### config.mk
export PLATFORM = asap7
export DESIGN_NAME = pepe_sum_accum
export DESIGN_NICKNAME = d
export VERILOG_FILES = /design/src/rtl/pepe_sum_accum.sv
export SDC_FILE = /design/constraint.sdc
export NUM_CORES = 1
export LEC_CHECK = 0
export BUFFER_PORTS_ARGS = -buffer_cell BUFx2_ASAP7_75t_R
export CORE_ASPECT_RATIO = 0.7
export CORE_MARGIN = 0.75
export CORE_UTILIZATION = 40
export CORNER = BC
export DETAILED_ROUTE_END_ITERATION = 16
export SETUP_SLACK_MARGIN = 10.0
export SYNTH_ARGS = -nofsm -noshare
export SYNTH_HDL_FRONTEND = slang
export SYNTH_SLANG_ARGS = --single-unit
### constraint.sdc
# times in ps, capacitances in fF
create_clock -name clk -period 495 [get_ports clk]
set_input_delay 99 -clock clk [delete_from_list [all_inputs] [get_ports clk]]
set_output_delay 99 -clock clk [all_outputs]
set_load 1 [all_outputs]
### src/rtl/pepe_sum_accum.sv
// pepe_sum_accum: accumulates COUNT samples (or fewer, on flush) into a
// 12-bit block sum and presents it with a ready/valid handshake.
// Build option PEPE_ACC_SAT_EN: when defined, the accumulator clamps at
// 4095 after an overflow; otherwise it wraps modulo 4096.
// out_ovf behaves the same way in both builds.
module pepe_sum_accum #(
  parameter int COUNT = 4
) (
  input  logic        clk,
  input  logic        rst,
  input  logic [7:0]  in_data,
  input  logic        in_valid,
  output logic        in_ready,
  input  logic        flush,
  output logic [11:0] out_data,
  output logic [7:0]  out_cnt,
  output logic        out_ovf,
  output logic        out_valid,
  input  logic        out_ready
);

  localparam logic [7:0] COUNT_B = 8'(COUNT);

  typedef enum logic [1:0] {
    IDLE = 2'd0,
    ACC  = 2'd1,
    HOLD = 2'd2
  } state_t;

  state_t      state, state_nxt;
  logic [11:0] acc_p0;
  logic [7:0]  cnt_p0;
  logic        ovf_p0;
  logic        accept;
  logic        clear;
  logic [7:0]  cnt_inc;
  logic [12:0] add_res;

`ifdef PEPE_ACC_SAT_EN
  // Bit 12 is the carry of this add; once the block has overflowed the
  // low 12 bits are pinned at full scale.
  function automatic logic [12:0] acc_add(input logic [11:0] acc,
                                          input logic [7:0]  din,
                                          input logic        ovf_in);
    logic [12:0] sum;
    sum = {1'b0, acc} + {5'b0, din};
    if (sum[12] || ovf_in) begin
      return {sum[12], 12'hFFF};
    end
    return sum;
  endfunction
`else
  // Bit 12 is the carry of this add; the low 12 bits wrap modulo 4096.
  function automatic logic [12:0] acc_add(input logic [11:0] acc,
                                          input logic [7:0]  din);
    return {1'b0, acc} + {5'b0, din};
  endfunction
`endif

  assign accept  = in_valid && in_ready;
  assign clear   = (state == HOLD) && out_ready;
  assign cnt_inc = cnt_p0 + 8'd1;

`ifdef PEPE_ACC_SAT_EN
  assign add_res = acc_add(acc_p0, in_data, ovf_p0);
`else
  assign add_res = acc_add(acc_p0, in_data);
`endif

  // State register
  always_ff @(posedge clk) begin
    if (rst) begin
      state <= IDLE;
    end else begin
      state <= state_nxt;
    end
  end

  // Next-state and handshake outputs
  always_comb begin
    state_nxt = state;
    in_ready  = 1'b1;
    out_valid = 1'b0;
    case (state)
      IDLE: begin
        if (accept) begin
          if ((COUNT_B == 8'd1) || flush) begin
            state_nxt = HOLD;
          end else begin
            state_nxt = ACC;
          end
        end
      end
      ACC: begin
        if (accept && (cnt_inc == COUNT_B)) begin
          state_nxt = HOLD;
        end else if (flush) begin
          state_nxt = HOLD;
        end
      end
      HOLD: begin
        in_ready  = 1'b0;
        out_valid = 1'b1;
        if (out_ready) begin
          state_nxt = IDLE;
        end
      end
      default: begin
        state_nxt = IDLE;
      end
    endcase
  end

  // Accumulator, sample count and sticky overflow; cleared when the result is taken
  always_ff @(posedge clk) begin
    if (rst || clear) begin
      acc_p0 <= 12'd0;
      cnt_p0 <= 8'd0;
      ovf_p0 <= 1'b0;
    end else if (accept) begin
      acc_p0 <= add_res[11:0];
      cnt_p0 <= cnt_inc;
      ovf_p0 <= ovf_p0 | add_res[12];
    end
  end

  assign out_data = acc_p0;
  assign out_cnt  = cnt_p0;
  assign out_ovf  = ovf_p0;

endmodule

* Word-level counts from Yosys, hierarchy flattened *
Cells that the tools add are included.

cells by class
  add/sub/neg operators = 2
  eq/ne operators = 6
  multiplexer cells = 8
  bitwise gates (word level) = 1
  reductions and logical operators = 6

operators by type and width
  kind                                            count
  adder 12 x 8 -> 13 bit                          1
  two-way mux 2 bit                               5
  adder 8 x 1 -> 8 bit (second input constant)    1
  == test 8 x 3 -> 1 bit (second input constant)  1
  case mux 2 bit (3 select lines)                 1
  != test 2 bit (second input constant)           2
  logical AND 1 bit                               3
  != test 3 bit (second input constant)           1
  AND reduction 3 bit                             1
  == test 2 x 1 -> 1 bit (second input constant)  1
  == test 2 bit (second input constant)           1
  zero test 2 bit                                 1
  two-way mux 1 bit                               2
  logical OR 1 bit                                1
  bitwise OR 1 bit                                1

storage, ports and cells
  register bits after elaboration = 23
  bits of input ports = 13
  logic and storage cells = 27

* Logic depth before layout (Yosys ltp) *
Gate-level depths: netlist of run 1.

  depth in word-level cells = 6
  gate-level depth with buffers = 10
  mapped depth without buffers = 10

* Least setup slack after synthesis of run 1 *
No wires, ideal clock.

  path kind = in2reg
  start point = input port in_data[0]
  end point = register ovf_p0, in the netlist out_ovf
  arrival = 269.2 ps
  setup slack = 211.8 ps
  stages = 9
  path buffers = 0
  cells stage by stage = AND2x2 > FAx1 > INVx1 > MAJx2 > AOI221x1 > OR3x1 > OA222x2 > OR3x1 > OAI22x1

on the way
  longest elaborated chain between the ends = 2

RTL lines
  element                 line  text
  start: declaration      11    input logic [7:0] in_data,
  adder 12 x 8 -> 13 bit  56    return {1'b0, acc} + {5'b0, din};
  bitwise OR 1 bit        123   ovf_p0 <= ovf_p0 | add_res[12];
  end signal: assignment  123
  end: declaration        33    logic ovf_p0;

Every way passes these cells.
A chain may end at the register's enable or synchronous reset.

* Worst setup path after layout of run 1 *
Ends and elaborated chain as after synthesis.

==> results of run 1 <==
power groups by stage:
stage / logic (mW) / registers (mW) / clock network, mW
final: 0.0558 / 0.0821 / 0.0323
after CTS: 0.0563 / 0.0821 / 0.0333
after floorplan: 0.0453 / 0.0841 / 0
after global placement: 0.0563 / 0.0850 / 0
after detailed placement: 0.0561 / 0.0849 / 0
after global routing: 0.0590 / 0.0827 / 0.0349
per-layer routing:
layer,GRT usage,vias to the layer above
M3,0.113,72
M7,0,-
M1,-,705
M6,0,0
M2,0.145,857
M5,0.0132,0
M4,0.0262,24
registers in the layout, summed over array words and instances, names as in the netlist:
name and cells:
state 2, out_data 12, out_ovf 1, out_cnt 8
cell type report:
cell class / instances / area, sq um / area share
flip-flops and latches: 23 / 6.71 / 0.260
well taps: 44 / 1.28 / 0.0498
repair buffers: 35 / 2.55 / 0.0991
inverters: 37 / 1.69 / 0.0657
clock buffers: 4 / 0.292 / 0.0113
multi-input cells: 124 / 13.2 / 0.514
final timing paths:
kind / end / startpoint
hold / removal: out_ovf / out_ovf
setup reg to reg: out_ovf / out_data[0]
hold reg to reg: out_ovf / out_ovf
setup / recovery: out_ovf / in_data[0]
worst max-delay path, stage by stage:
cell	delay, ps
BUFx2	12
AND2x2	16
FAx1	17
INVx1	12
MAJx2	21
AOI221x1	23
OR3x1	29
OA222x2	23
OR3x1	25
OAI22x1	13
cell families (layout without fill, tap and decap cells):
kind of cell             Yosys count  count (layout)  synth area share
flip-flops                        23              23             0.306
adder cells (fa/ha/maj)            5               5            0.0333
AND/OR/NAND/NOR                   72              72             0.292
XOR/XNOR                           7               7            0.0512
buffers and inverters             41              76            0.0905
AO/OA/AOI/OAI                     40              40             0.227
stage by stage:
| step | area, sq um | setup slack [ps] | utilization | power [mW] | hold WS [ps] |
|---|---|---|---|---|---|
| final | 25.7 | 228 | 0.492 | 0.170 | 38.0 |
| after global routing | 25.7 | 224 | 0.492 | 0.177 | 39.4 |
| after CTS | 25.7 | 229 | 0.492 | 0.172 | 37.9 |
| after detailed placement | 25.5 | 190 | 0.487 | 0.141 | 36.7 |
| after global placement | 25.5 | 191 | 0.487 | 0.141 | 35.6 |
| after floorplan | 21.9 | 212 | - | 0.129 | 34.4 |
layout by cell type, fill, tap and decap left out, types with 2 or more instances in the layout:
cell type and instances:
INVx2 5, AO22x1 3, NOR2x1 6, AO21x1 7
AOI21x1 2, OA211x2 7, OR2x2 5, AOI211x1 2
OAI21x1 5, OA21x2 6, INVx1 32, AOI221x1 2
OR5x1 2, XNOR2x2 6, MAJx2 4, OR3x1 18
NAND2x1 11, DFFHQNx1 23, AND4x1 2, AND2x2 12
AND3x1 15, BUFx2 39
==> summary.md, run 1 <==
| Metric | Value |
|---|---|
| CTS tree | `built` |
| Crit. End Element | `flop` |
| Clk slew on worst S/H paths | `28 ps` |
| Post-cts sizing count | `0` |
| Area growth syn-to-layout | `17.5%` |
| Share of async-settable or async-resettable flops after synthesis | `0` |
| Worst EP required | `519 ps` |
| PD cells | `6610 nW/um^2` |
| Worst slew pin tran | `109 ps` |
| Via count | `1658` |
| M4 Routed Length | `27 microns` |
| CTS buffer count | `3` |
| Max VDD drop | `2070 uV` |
| Period utilisation layout | `0.539` |
| DP HPWL | `299 microns` |
| Die W | `10.3 microns` |
| Wl on M2 | `177 microns` |
| DRC viols | `0` |
| Status | `complete, no violations` |
| Total grt overflow | `0` |
| 1st-iter DRT viols | `31` |
| Highest metal used | `M5` |
| Final Max Slew Viols | `0` |
| Hold WC Path Type | `reg -> reg` |
| Switching Fraction | `0.323` |
| Final Non-Filler Cells | `267` |
| Vias per cell | `6.21` |
| Area share of the leading cell type in the synthesized netlist | `0.306` |
| Setup crit start kind | `primary input` |
| Final hold vios | `0` |
| Crit-path max FO | `4` |
| RD Place Congestion | `0.546` |
| Syn_nets | `202` |
| Synth Warn # | `1` |
| IO buf count | `35` |
| Setup TNS | `0 ps` |
| Syn avg cell area | `0.117 sq um` |
| Achievable Freq | `3750 MHz` |
| Clock Root Buffer | `BUFx2` |
| Wire length per cell | `1.42 microns` |
| Setup bufs post-CTS | `0` |
| Dominant synthesized flop cell | `DFFHQNx1` |
| Power share of the combinational group | `0.328` |
| Cells after Synth | `188` |
| Crit path time final | `267 ps` |
| WL final | `378 microns` |
| Area leader, netlist | `DFFHQNx1` |
| Synth Cell Area | `21.9 sq um` |
| Final setup violation count | `0` |
| First-pass iteration count of the detailed router | `3` |
| Clock share of power | `0.190` |
| Fin nets | `238` |
| Count leader, synth | `INVx1` |
| Number of library cell types mapped by synthesis | `31` |
| Area of the core | `52.3 sq um` |
| LEAKAGE | `15.9 nW` |
| Pint | `0.115 mW` |
| Die height | `7.69 microns` |
| Reg power frac | `0.482` |
| CP arrival | `291 ps` |
| Layout Skew | `3.12 ps` |
| Rel. slew slack | `0.659` |
| Worst skew pair latency | `36 ps` |
| Worst hold path depth | `1` |
| Synth area leaders | `DFFHQNx1, OR3x1, INVx1, AND3x1, AND2x2` |
| Wire length on M3 | `162 microns` |
| Filler instances | `278` |
| H-tree levels | `1` |
| Clock sink count | `23` |
| Largest net degree at the start of global routing | `22` |
| Hold buffers post-CTS | `0` |
| Worst setup path class | `in -> reg` |
| Final ANT Viol Nets | `0` |
| Antenna diodes | `0` |
| First-pass GRT wire length | `644 microns` |
| Sequential area share after synthesis | `0.306` |
| Io pins | `36` |
| Maxcap violations | `0` |
| Row count | `22` |
| Synth cell count leaders | `INVx1, DFFHQNx1, OR3x1, AND3x1, AND2x2` |
| FF+latch count, synth | `23` |
| Vias in the first global route | `1564` |
| Net Sw Power | `0.0551 mW` |
| RSZ-0062 raised after global routing | `no` |
| Worst reg2reg setup slack | `242 ps` |
| GR Util All Layers | `0.0613` |
| Longest Clk Path Bufs | `2` |
| Starting Density | `0.419` |
| Placed insts | `263` |
| R2R depth | `10` |
| DIE AREA | `79.6 sq um` |
| Share of cells above drive strength 1 | `0.390` |
(Power assumes the default switching activity.)
==> inputs of run 2 (changes only) <==
- ABC_AREA: unset -> 1
- clock period: 495 -> 240 ps (I/O delays scaled with it)
==> summary.md, run 2 <==
| Metric | Value |
|---|---|
| Placed insts | `280` |
| DP HPWL | `315 microns` |
| Total grt overflow | `0` |
| Vias in the first global route | `1457` |
| GR Util All Layers | `0.0660` |
| Clk slew on worst S/H paths | `31 ps` |
| Longest Clk Path Bufs | `2` |
| First-pass iteration count of the detailed router | `3` |
| WL final | `407 microns` |
| DIE AREA | `83.7 sq um` |
| IO buf count | `35` |
| Final Max Slew Viols | `0` |
| Synth Cell Area | `23.3 sq um` |
| Area of the core | `56.3 sq um` |
| Post-cts sizing count | `0` |
| FF+latch count, synth | `23` |
| Wl on M2 | `202 microns` |
| Syn avg cell area | `0.116 sq um` |
| RSZ-0062 raised after global routing | `no` |
| Largest net degree at the start of global routing | `17` |
| Fin area | `27.4 sq um` |
| Final ANT Viol Nets | `0` |
| Worst EP required | `272 ps` |
| LEAKAGE | `17.2 nW` |
| Wire length on M3 | `153 microns` |
| DP Area | `27.1 sq um` |
| Setup bufs post-CTS | `0` |
| Max VDD drop | `4650 uV` |
| Fin nets | `253` |
| Rel. slew slack | `0.836` |
| Final Non-Filler Cells | `284` |
| Hold buffers post-CTS | `0` |
| Maxcap violations | `0` |
| Share of async-settable or async-resettable flops after synthesis | `0` |
| Area share of the leading cell type in the synthesized netlist | `0.288` |
| Row count | `23` |
| Layout Skew | `3.62 ps` |
| Via count | `1613` |
| Synth area leaders | `DFFHQNx1, NAND2x1, OA21x2, NOR2x1, INVx1` |
| Power share of the combinational group | `0.474` |
| Io pins | `36` |
| Synth Warn # | `1` |
| Antenna diodes | `0` |
| Count leader, synth | `INVx1` |
| First-pass GRT wire length | `675 microns` |
| CP arrival | `234 ps` |
| PD cells | `18100 nW/um^2` |
| Hold_ws | `27.3 ps` |
| Starting Density | `0.413` |
| Achievable Freq | `4950 MHz` |
| Crit-path max FO | `6` |
| Filler instances | `314` |
| Crit path time final | `202 ps` |
| CTS tree | `built` |
| M4 Routed Length | `37 microns` |
| Net Sw Power | `0.187 mW` |
| Status | `complete, no violations` |
| 1st-iter DRT viols | `21` |
| Setup TNS | `0 ps` |
| Dominant synthesized flop cell | `DFFHQNx1` |
| Synth cell count leaders | `INVx1, DFFHQNx1, NAND2x1, NOR2x1, OA21x2` |
| Number of library cell types mapped by synthesis | `28` |
| Vias per cell | `5.68` |
| Clock share of power | `0.140` |
| Sequential area share after synthesis | `0.288` |
| RD Place Congestion | `0.544` |
| Final setup violation count | `0` |
| Worst slew pin tran | `52.4 ps` |
| Area leader, netlist | `DFFHQNx1` |
| Wire length per cell | `1.43 microns` |
| Layout Utilization | `0.487` |
| Setup crit start kind | `flop` |
| Pint | `0.309 mW` |
| Switching Fraction | `0.377` |
| Worst skew pair latency | `37 ps` |
| Area growth syn-to-layout | `17.8%` |
| Largest register FFs | `12` |
| Highest metal used | `M5` |
| Worst setup path class | `reg -> reg` |
| Cells after Synth | `200` |
| Syn_nets | `214` |
| Die height | `7.88 microns` |
| Hold WC Path Type | `in -> reg` |
| CTS buffer count | `3` |
| Final hold vios | `0` |
| Most frequent cells in the layout | `BUFx2, INVx1, NAND2x1, DFFHQNx1` |
| Reg power frac | `0.386` |
| Clock Root Buffer | `BUFx2` |
| Most common cell after layout, fill and taps aside | `BUFx2` |
| DRC viols | `0` |
| H-tree levels | `1` |
| Share of cells above drive strength 1 | `0.420` |
| Die W | `10.6 microns` |
| Period utilisation layout | `0.842` |
| Clock sink count | `23` |
| Crit. End Element | `flop` |
run 2: final timing paths:
| kind | start | end | slack, ps | cells past startpoint |
|---|---|---|---|---|
| setup / recovery | out_data[0] | out_data[9] | 38 | 11 |
| hold / removal | rst | state[1] | 27 | 4 |
| setup reg to reg | out_data[0] | out_data[9] | 38 | 11 |
| hold reg to reg | out_ovf | out_ovf | 39 | 1 |
run 2: worst max-delay path, stage by stage, from the launching register on:
cell	delay (ps)
DFFHQNx1	42
INVx2	10
NAND2x1	11
INVx1	11
FAx1	14
INVx1	14
NAND2x1	7
AO21x1	22
OAI21x1	30
INVx3	9
OA21x2	20
NOR2x2	6
run 2: metrics by stage:
stage / power [mW] / setup WS, ps
CTS: 0.499 / 38.3
global placement: 0.433 / 20.2
finish: 0.496 / 37.9
detailed placement: 0.433 / 18.6
global route: 0.515 / 28.8
floorplan: 0.392 / 41.8
run 2: cells by family (layout without fill, tap and decap cells):
logic type	after synthesis	after routing	share of synthesized area
compound gates	51	51	0.237
xor+xnor	11	11	0.0770
simple gates	67	67	0.279
flops	23	23	0.288
fa+ha+maj	3	3	0.0200
buf+inv	45	83	0.0983
run 2: final cells by class:
type / instances / area (sq um) / share of cell area
repair buffers: 37 / 2.73 / 0.0994
well taps: 46 / 1.34 / 0.0489
flip-flops and latches: 23 / 6.71 / 0.245
multi-input cells: 132 / 14.3 / 0.521
clock buffers: 4 / 0.292 / 0.0106
inverters: 42 / 2.07 / 0.0755
run 2: power groups by stage:
stage               Clock [mW]  Sequential [mW]  Combinational, mW
floorplan                    0            0.196              0.196
global placement             0            0.198              0.236
detailed placement           0            0.197              0.235
CTS                     0.0712            0.192              0.236
global route            0.0748            0.193              0.248
finish                  0.0695            0.192              0.235
run 2: metal layers:
| metal | GRT usage | vias to the layer above |
|---|---|---|
| M2 | 0.172 | 822 |
| M6 | 0 | 0 |
| M4 | 0.0284 | 20 |
| M7 | 0 | - |
| M5 | 0.0187 | 0 |
| M1 | - | 695 |
| M3 | 0.105 | 76 |
